`src/rtl/instruction_fetch.sv`:
```
// MIPS instruction fetch stage. It issues word reads over req/ack and holds the returned word for decode.
// Define IF_PERF_COUNTERS_EN to add the FetchCount/StallCount performance counter outputs.
module instruction_fetch #(
  parameter int                    ADDR_WIDTH = 32,
  parameter logic [ADDR_WIDTH-1:0] RESET_PC   = ADDR_WIDTH'(32'h0040_0000)
) (
  input  logic                  clk,
  input  logic                  reset,
  input  logic                  Redirect,
  input  logic [ADDR_WIDTH-1:0] RedirectPC,
  output logic                  MemReq,
  output logic [ADDR_WIDTH-1:0] MemAddr,
  input  logic                  MemAck,
  input  logic [31:0]           MemRData,
  output logic                  InstrValid,
  input  logic                  InstrReady,
  output logic [31:0]           Instruction,
  output logic [5:0]            OP,
  output logic [ADDR_WIDTH-1:0] PC,
  output logic [ADDR_WIDTH-1:0] PCPlus4,
  output logic [1:0]            state_dbg
`ifdef IF_PERF_COUNTERS_EN
  ,
  output logic [31:0]           FetchCount,
  output logic [31:0]           StallCount
`endif
);

  // Handshakes:
  //   memory side: MemReq/MemAddr stay stable until MemAck is seen, and only one
  //     read is outstanding. MemRData is taken in the same cycle as MemAck.
  //   decode side: Instruction/PC/PCPlus4/OP stay stable while InstrValid=1 and
  //     InstrReady=0. A transfer happens on a cycle with InstrValid & InstrReady.
  typedef enum logic [1:0] {
    S_IDLE  = 2'd0,
    S_FETCH = 2'd1,
    S_HOLD  = 2'd2,
    S_DROP  = 2'd3
  } state_e;

  localparam logic [ADDR_WIDTH-1:0] WORD_STEP = ADDR_WIDTH'(4);

  state_e                state_q, state_d;
  logic [ADDR_WIDTH-1:0] fetch_pc_q, fetch_pc_d;
  logic [ADDR_WIDTH-1:0] mem_addr_q, mem_addr_d;
  logic [ADDR_WIDTH-1:0] pending_q, pending_d;
  logic [ADDR_WIDTH-1:0] pc_q, pc_d;
  logic [ADDR_WIDTH-1:0] pc_plus4_q, pc_plus4_d;
  logic [31:0]           instr_q, instr_d;
  logic                  valid_q, valid_d;
  logic [ADDR_WIDTH-1:0] target;

  assign target = {RedirectPC[ADDR_WIDTH-1:2], 2'b00};

  always_ff @(posedge clk or negedge reset) begin
    if (!reset) begin
      state_q    <= S_IDLE;
      fetch_pc_q <= RESET_PC;
      mem_addr_q <= RESET_PC;
      pending_q  <= RESET_PC;
      pc_q       <= RESET_PC;
      pc_plus4_q <= RESET_PC + WORD_STEP;
      instr_q    <= 32'h0;
      valid_q    <= 1'b0;
    end else begin
      state_q    <= state_d;
      fetch_pc_q <= fetch_pc_d;
      mem_addr_q <= mem_addr_d;
      pending_q  <= pending_d;
      pc_q       <= pc_d;
      pc_plus4_q <= pc_plus4_d;
      instr_q    <= instr_d;
      valid_q    <= valid_d;
    end
  end

  always_comb begin
    state_d    = state_q;
    fetch_pc_d = fetch_pc_q;
    mem_addr_d = mem_addr_q;
    pending_d  = pending_q;
    pc_d       = pc_q;
    pc_plus4_d = pc_plus4_q;
    instr_d    = instr_q;
    valid_d    = valid_q;
    case (state_q)
      S_IDLE: begin
        state_d = S_FETCH;
        if (Redirect) begin
          fetch_pc_d = target;
          mem_addr_d = target;
        end else begin
          mem_addr_d = fetch_pc_q;
        end
      end
      S_FETCH: begin
        if (Redirect) begin
          if (MemAck) begin
            fetch_pc_d = target;
            mem_addr_d = target;
          end else begin
            // The read in flight cannot be withdrawn; its data is dropped on arrival.
            pending_d = target;
            state_d   = S_DROP;
          end
        end else if (MemAck) begin
          instr_d    = MemRData;
          pc_d       = mem_addr_q;
          pc_plus4_d = mem_addr_q + WORD_STEP;
          fetch_pc_d = mem_addr_q + WORD_STEP;
          valid_d    = 1'b1;
          state_d    = S_HOLD;
        end
      end
      S_HOLD: begin
        if (Redirect) begin
          valid_d    = 1'b0;
          fetch_pc_d = target;
          mem_addr_d = target;
          state_d    = S_FETCH;
        end else if (InstrReady) begin
          valid_d    = 1'b0;
          mem_addr_d = fetch_pc_q;
          state_d    = S_FETCH;
        end
      end
      S_DROP: begin
        if (Redirect) begin
          pending_d = target;
        end
        if (MemAck) begin
          // A redirect arriving together with the ack supersedes the stored target.
          mem_addr_d = Redirect ? target : pending_q;
          fetch_pc_d = Redirect ? target : pending_q;
          state_d    = S_FETCH;
        end
      end
      default: begin
        state_d = S_IDLE;
      end
    endcase
  end

  assign MemReq      = (state_q == S_FETCH) || (state_q == S_DROP);
  assign MemAddr     = mem_addr_q;
  assign InstrValid  = valid_q;
  assign Instruction = instr_q;
  assign OP          = instr_q[31:26];
  assign PC          = pc_q;
  assign PCPlus4     = pc_plus4_q;
  assign state_dbg   = state_q;

`ifdef IF_PERF_COUNTERS_EN
  logic [31:0] fetch_count_q, fetch_count_d;
  logic [31:0] stall_count_q, stall_count_d;

  always_comb begin
    fetch_count_d = fetch_count_q;
    stall_count_d = stall_count_q;
    if (valid_q && InstrReady) fetch_count_d = fetch_count_q + 32'd1;
    if (valid_q && !InstrReady) stall_count_d = stall_count_q + 32'd1;
  end

  always_ff @(posedge clk or negedge reset) begin
    if (!reset) begin
      fetch_count_q <= 32'h0;
      stall_count_q <= 32'h0;
    end else begin
      fetch_count_q <= fetch_count_d;
      stall_count_q <= stall_count_d;
    end
  end

  assign FetchCount = fetch_count_q;
  assign StallCount = stall_count_q;
`endif

endmodule

```
`config.mk`:
```
export PLATFORM = ihp-sg13g2
export DESIGN_NAME = instruction_fetch
export DESIGN_NICKNAME = d
export VERILOG_FILES = /design/src/rtl/instruction_fetch.sv
export SDC_FILE = /design/constraint.sdc
export NUM_CORES = 1
export LEC_CHECK = 0
export BUFFER_PORTS_ARGS = -buffer_cell sg13g2_buf_4
export CAP_MARGIN = 20
export CORE_AREA = 18 18 199 202
export CTS_CLUSTER_SIZE = 7
export DETAILED_ROUTE_END_ITERATION = 8
export DIE_AREA = 0 0 217 220
export GPL_TIMING_DRIVEN = 0
export PLACE_DENSITY = 0.84
export SETUP_SLACK_MARGIN = 0.2
export SLEW_MARGIN = 10
export SYNTH_ARGS = -nofsm -noshare
export SYNTH_HDL_FRONTEND = slang
export SYNTH_SLANG_ARGS = --single-unit
export TNS_END_PERCENT = 30
```
`constraint.sdc`:
```
create_clock -name clk -period 3.5 [get_ports clk]
set_input_delay 0.875 -clock clk [delete_from_list [all_inputs] [get_ports clk]]
set_output_delay 0.875 -clock clk [all_outputs]
set_load 0.1 [all_outputs]
```
==> flow_summary.toml, run 1 <==
[status]
violations = "max-fanout violations"
status = "finished with violations"

[global_routing]
grt_pass1_vias = 8848
overflow = 0
grt.total_usage = 0.130
grt_pass1_wl_microns = 69400
antenna_found_initial = 0
grt_max_degree = 17

[clocking]
cts_root_buf = "buf_8"
cts_hold_buffers = 0
clock_path_buffers = 3
clkTransAtPathRegs_ns = 0.03
htreeDepth = 5
clk_latency_ns = 0.38
cts.sinks = 193
post_cts_resized = 0
cts-buffers-inserted = 49
tritoncts = "done"
postCtsSetupBuffers = 0

[pwr]
p_per_area_nw_per_um2 = 436
peakVddDrop_uv = 5880
leakagePower_uw = 0.854

[setup_path]
r2r_start = "state_dbg[0]$_DFFE_PN0P_"
r2r_setup_slack_ns = 1.52
cp_slowest_cell = "buf_1"
crit_family = "buffers and inverters"
crit_type = "in2reg"
max_stage_delay_ns = 0.27
critPathBufInv = 9
crit_required_ns = 3.76
cp_max_fo = 8
arrival_ns = 2.58
timing.critical_path.mode_cell = "buf_1"
path_cells = "buf_2 > buf_1 > inv_1 > buf_2 > buf_1 > buf_1 > buf_1 > buf_2 > buf_1 > a221oi_1 > a21o_1"
critPathLaunchType = "primary input"
end_kind = "flop"
rr_endpoint = "fetch_pc_q[11]$_DFFE_PN0P_"
ff2ff_path_depth = 12

[sta]
drv_slew = 0
slew_headroom = 0.825
setup_tns_ns = 0
min_period_ns = 2.32
post-route-period-util = 0.663
worst_pin_slew_ns = 0.438
finalClockSkew_ns = 0.0111
drv_fanout = 1
rsz0062_at_grt = "false"
max_freq_ghz = 0.431
setup_viol = 0
hold_viol = 0

[synth]
yosysTopAreaCell = "dfrbpq_1"
seq_area_frac_synth = 0.546
syn_area_per_cell_sq_um = 18.8
postSynthRegisterBits = 193
synth.area.top_cells = "dfrbpq_1, mux2_1, o21ai_1"
synth_top_area_frac = 0.546
netlist_instances = 919
synth_fp_nets = 988
synth_cell_types = 32
synth_ff_type = "dfrbpq_1"
ys_warn_count = 1
synth_area_sq_um = 17300

[min_path]
holdPathStages = 1
hp-start = "pending_q[1]$_DFFE_PN0P_"
whs_endpoint = "pending_q[1]$_DFFE_PN0P_"
hold_path.class = "reg2reg"

[final_layout]
nNetsFinal = 1331
drive_gt1_frac = 0.246
syn_to_final_growth_pct = 29.4
postLayoutCoreUtil = 0.685
diodes = 0

[die]
boundaryPins = 207
tap_cells = 0
fp.dieH_microns = 220
initial_core_util = 0.529
core_area_sq_um = 32700
rows = 48
die_w_microns = 217
dieArea_sq_um = 47700

[placement]
place_congestion = 0.594
place_hpwl_microns = 36700
portBuffers = 202

[routing]
wire_per_inst_microns = 37.3
vias = 8776
via_per_inst = 6.96
postRouteAntennaNets = 0
drt_iter0_markers = 843
drc = 0
wl_microns = 47000
dr.pass1.iters = 5

[run]
cap_violations = 0
[cell families (layout without fill, tap and decap cells)]
| kind of cell | count (synthesis) | after routing | synth area share |
|---|---|---|---|
| DFF | 193 | 193 | 0.546 |
| and+or+nand+nor | 245 | 245 | 0.122 |
| xor gates and xnor gates | 24 | 24 | 0.0201 |
| muxes | 106 | 106 | 0.111 |
| AOI/OAI and AO/OA | 213 | 213 | 0.128 |
| buffers and inverters | 138 | 480 | 0.0724 |
[layer usage]
layer,part of all wire,vias to the layer above,global-route usage,wire length (microns)
Metal2,0.47,4157,0.319,22100
Metal3,0.45,530,0.205,21200
Metal1,-,4068,-,-
Metal4,0.078,21,0.0112,3680
Metal5,0.0012,-,0,57
[power by group]
part	switching, uW	internal, uW
clock network	688	1360
logic	2560	1070
registers	283	3830
[final cells by class]
cell class / count / area (sq um)
Buffer: 94 / 1010
Clock buffer: 49 / 1500
Clock inverter: 1 / 5.44
Fill cell: 1407 / 10300
Inverter: 44 / 240
Multi-Input combinational cell: 588 / 6610
Sequential cell: 193 / 9450
Timing Repair Buffer: 292 / 3590
[cell usage after synthesis, drive strengths merged, types with 18 or more instances]
cell type	count
o21ai	77
buf	94
nand3	24
dfrbpq	193
a22oi	31
a221oi	29
a21o	21
inv	44
a21oi	55
xnor2	18
nand2b	20
nand2	77
mux2	106
nor2	51
nor3	19
[state kept, by name, indices dropped and copies added (netlist names)]
register / cells
PC: 32
fetch_pc_q: 32
InstrValid: 1
MemAddr: 32
PCPlus4: 30
pending_q: 32
Instruction: 32
state_dbg: 2
[per-stage QoR]
step / total power [uW] / setup slack (ns) / cells / hold WS [ns] / cell area, sq um
after floorplan: 6610 / 1.74 / 919 / 0.257 / 17300
after detailed placement: 7720 / 0.895 / 1211 / 0.273 / 20900
after global routing: 10000 / 1.17 / 1261 / 0.292 / 22400
final: 9780 / 1.18 / 1261 / 0.284 / 22400
after global placement: 7610 / 1.09 / 1121 / 0.266 / 20300
after CTS: 9770 / 1.28 / 1261 / 0.282 / 22400
[worst register-to-register path: cells and delay by family, from the launching register on]
kind,cells,stage delay (ns)
AO/OA/AOI/OAI,3,0.29
buffers and inverters,7,1.10
flip-flops,1,0.20
AND/OR/NAND/NOR,2,0.26
[layout by cell type, fill, tap and decap left out, types with 29 or more instances in the layout]
master      n
a21oi_1    55
a221oi_1   29
a22oi_1    31
buf_1     130
buf_2      35
buf_4     209
buf_8      44
dfrbpq_1  193
inv_1      45
mux2_1    105
nand2_1    77
nor2_1     51
o21ai_1    77
[how the worst max path moves through the flow]
| stage | to | cells after the start | start |
|---|---|---|---|
| 2_1_floorplan | PCPlus4[15]$_DFFE_PN0P_ | 9 | MemAck |
| 3_3_place_gp | Instruction[11]$_DFFE_PN0P_ | 1 | reset |
| 3_5_place_dp | MemAddr[17]$_DFFE_PN0P_ | 11 | Redirect |
| 4_1_cts | MemAddr[17]$_DFFE_PN0P_ | 11 | Redirect |
| 5_1_grt | MemAddr[17]$_DFFE_PN0P_ | 11 | Redirect |
| 6_report | MemAddr[17]$_DFFE_PN0P_ | 11 | Redirect |
Power figures use the tool's default switching activity.
==> inputs of run 2 (changes only) <==
--- a/config.mk
+++ b/config.mk
@@ -7,12 +7,12 @@
 export LEC_CHECK = 0
 export BUFFER_PORTS_ARGS = -buffer_cell sg13g2_buf_4
 export CAP_MARGIN = 20
-export CORE_AREA = 18 18 199 202
+export CORE_AREA = 18 18 206 209
 export CTS_CLUSTER_SIZE = 7
 export DETAILED_ROUTE_END_ITERATION = 8
-export DIE_AREA = 0 0 217 220
+export DIE_AREA = 0 0 224 227
 export GPL_TIMING_DRIVEN = 0
-export PLACE_DENSITY = 0.84
+export PLACE_DENSITY = 0.82
 export SETUP_SLACK_MARGIN = 0.2
 export SLEW_MARGIN = 10
 export SYNTH_ARGS = -nofsm -noshare
==> constraint.sdc (replaced) <==
create_clock -name clk -period 1.9 [get_ports clk]
set_input_delay 0.475 -clock clk [delete_from_list [all_inputs] [get_ports clk]]
set_output_delay 0.475 -clock clk [all_outputs]
set_load 0.1 [all_outputs]
==> run 2 against run 1 <==
The run still ends with max-fanout violations unresolved. Utilization is 4.9 points lower. Non-clock buffer count is 7 higher. Clock skew is 0.0026 ns lower. Die area is 6.5% higher. Cell area is 0.64% higher. Sequential power is 84% higher. First-iteration DRC count is 0.47% higher. Via count is 0.88% higher. Critical path depth is 2 lower. Clock power is 84% higher. Critical path type is now reg2reg. Largest power group unchanged. Highest routed layer unchanged.
==> flow_summary.toml, run 2 (synthesized netlist as in run 1, its figures left out) <==
[status]
status = "finished with violations"
violations = "max-fanout violations"

[clocking]
cts.sinks = 193
cts_root_buf = "buf_8"
cts-buffers-inserted = 49
htreeDepth = 5
clock_path_buffers = 3
clk_latency_ns = 0.38
tritoncts = "done"
cts_hold_buffers = 0
clkTransAtPathRegs_ns = 0.03

[sta]
post-route-period-util = 0.882
drv_slew = 0
drv_fanout = 1
hold_viol = 0
finalClockSkew_ns = 0.00852
slew_headroom = 0.856
rsz0062_at_grt = "true"
worst_pin_slew_ns = 0.362
min_period_ns = 1.68
setup_viol = 0
max_freq_ghz = 0.596
setup_tns_ns = 0

[global_routing]
grt_pass1_vias = 8603
grt.total_usage = 0.122
grt_max_degree = 17
overflow = 0
antenna_found_initial = 0
grt_pass1_wl_microns = 69200

[die]
fp.dieH_microns = 227
initial_core_util = 0.488
boundaryPins = 207
die_w_microns = 224
core_area_sq_um = 35500
tap_cells = 0
dieArea_sq_um = 50800
rows = 50

[min_path]
holdPathStages = 2
hold_path.class = "in2reg"
whs_endpoint = "pending_q[22]$_DFFE_PN1P_"
hp-start = "RedirectPC[22]"

[setup_path]
cp.depth = 9
critPathBufInv = 7
cp_slowest_cell = "dfrbpq_1"
max_stage_delay_ns = 0.23
critPathLaunchType = "flop"
timing.critical_path.mode_cell = "buf_2"
rr_endpoint = "pending_q[23]$_DFFE_PN0P_"
r2r_setup_slack_ns = 0.22
arrival_ns = 1.93
ff2ff_path_depth = 9
crit_required_ns = 2.15
crit_family = "buffers and inverters"
r2r_start = "state_dbg[1]$_DFFE_PN0P_"
crit_type = "reg2reg"
end_kind = "flop"
path_cells = "buf_2 > buf_2 > inv_1 > buf_2 > a21oi_1 > buf_1 > buf_2 > buf_2 > mux2_1"
cp_max_fo = 8

[routing]
postRouteAntennaNets = 0
dr.pass1.iters = 5
via_per_inst = 6.98
wire_per_inst_microns = 37.8
drc = 0
vias = 8853
drt_iter0_markers = 847
wl_microns = 48000

[pwr]
peakVddDrop_uv = 14900
finalPower_uw = 18000
p_per_area_nw_per_um2 = 800
leakagePower_uw = 1.01

[placement]
place_congestion = 0.589
dp_cells = 1210
place_hpwl_microns = 37200
portBuffers = 202

[final_layout]
drive_gt1_frac = 0.268
ff_latch_area_sq_um = 9460
fillers = 1653
layout_commonest_cell = "buf_4"
diodes = 0
nNetsFinal = 1338
postLayoutCoreUtil = 0.636
layout_common_cells = "buf_4, dfrbpq_1, buf_1, mux2_1, o21ai_1"
multiInputGateArea_sq_um = 6620
syn_to_final_growth_pct = 30.2
final-instance-count-excl-fill = 1268

[run]
cap_violations = 0
## run 2: worst max path at each step
stage	startpoint	end
2_1_floorplan	MemAddr[2]$_DFFE_PN0P_	fetch_pc_q[26]$_DFFE_PN0P_
3_3_place_gp	reset	Instruction[26]$_DFFE_PN0P_
3_5_place_dp	Redirect	MemAddr[17]$_DFFE_PN0P_
4_1_cts	Redirect	MemAddr[15]$_DFFE_PN0P_
5_1_grt	MemAddr[11]$_DFFE_PN0P_	fetch_pc_q[20]$_DFFE_PN0P_
6_report	state_dbg[1]$_DFFE_PN0P_	pending_q[23]$_DFFE_PN0P_
## run 2: final cells by class
class | count | area share
Buffer | 94 | 0.0457
Clock buffer | 49 | 0.0667
Clock inverter | 1 | 0.000241
Inverter | 44 | 0.0106
Multi-Input combinational cell | 588 | 0.293
Sequential cell | 193 | 0.419
Timing Repair Buffer | 299 | 0.164
## run 2: stage by stage
| step | cell area [sq um] | hold slack [ns] | setup WS, ns |
|---|---|---|---|
| after global placement | 20300 | 0.267 | -0.0939 |
| after global routing | 22600 | 0.238 | 0.123 |
| after detailed placement | 20900 | 0.269 | -0.310 |
| final | 22600 | 0.265 | 0.223 |
| after floorplan | 17300 | 0.257 | 0.224 |
| after CTS | 22400 | 0.245 | 0.147 |
## run 2: metal layers
layer | up-vias | global-route usage | routed length [microns]
Metal4 | 16 | 0.00905 | 4430
Metal2 | 4182 | 0.300 | 21900
Metal1 | 4067 | - | -
Metal5 | - | 0.000540 | 173
Metal3 | 588 | 0.193 | 21500
## run 2: power breakdown
part	switching, uW	internal (uW)	total (uW)
combinational	4710	1990	6700
sequential	521	7050	7570
clock	1270	2500	3770
total	6500	11500	18000
## run 2: repair_timing
| item | 4_1_cts | 5_1_grt |
|---|---|---|
| endpoints found under the setup margin | 113 | 144 |
| gates resized for setup | 17 | 15 |
| setup buffers | 0 | 8 |
| pin swaps | 0 | 6 |
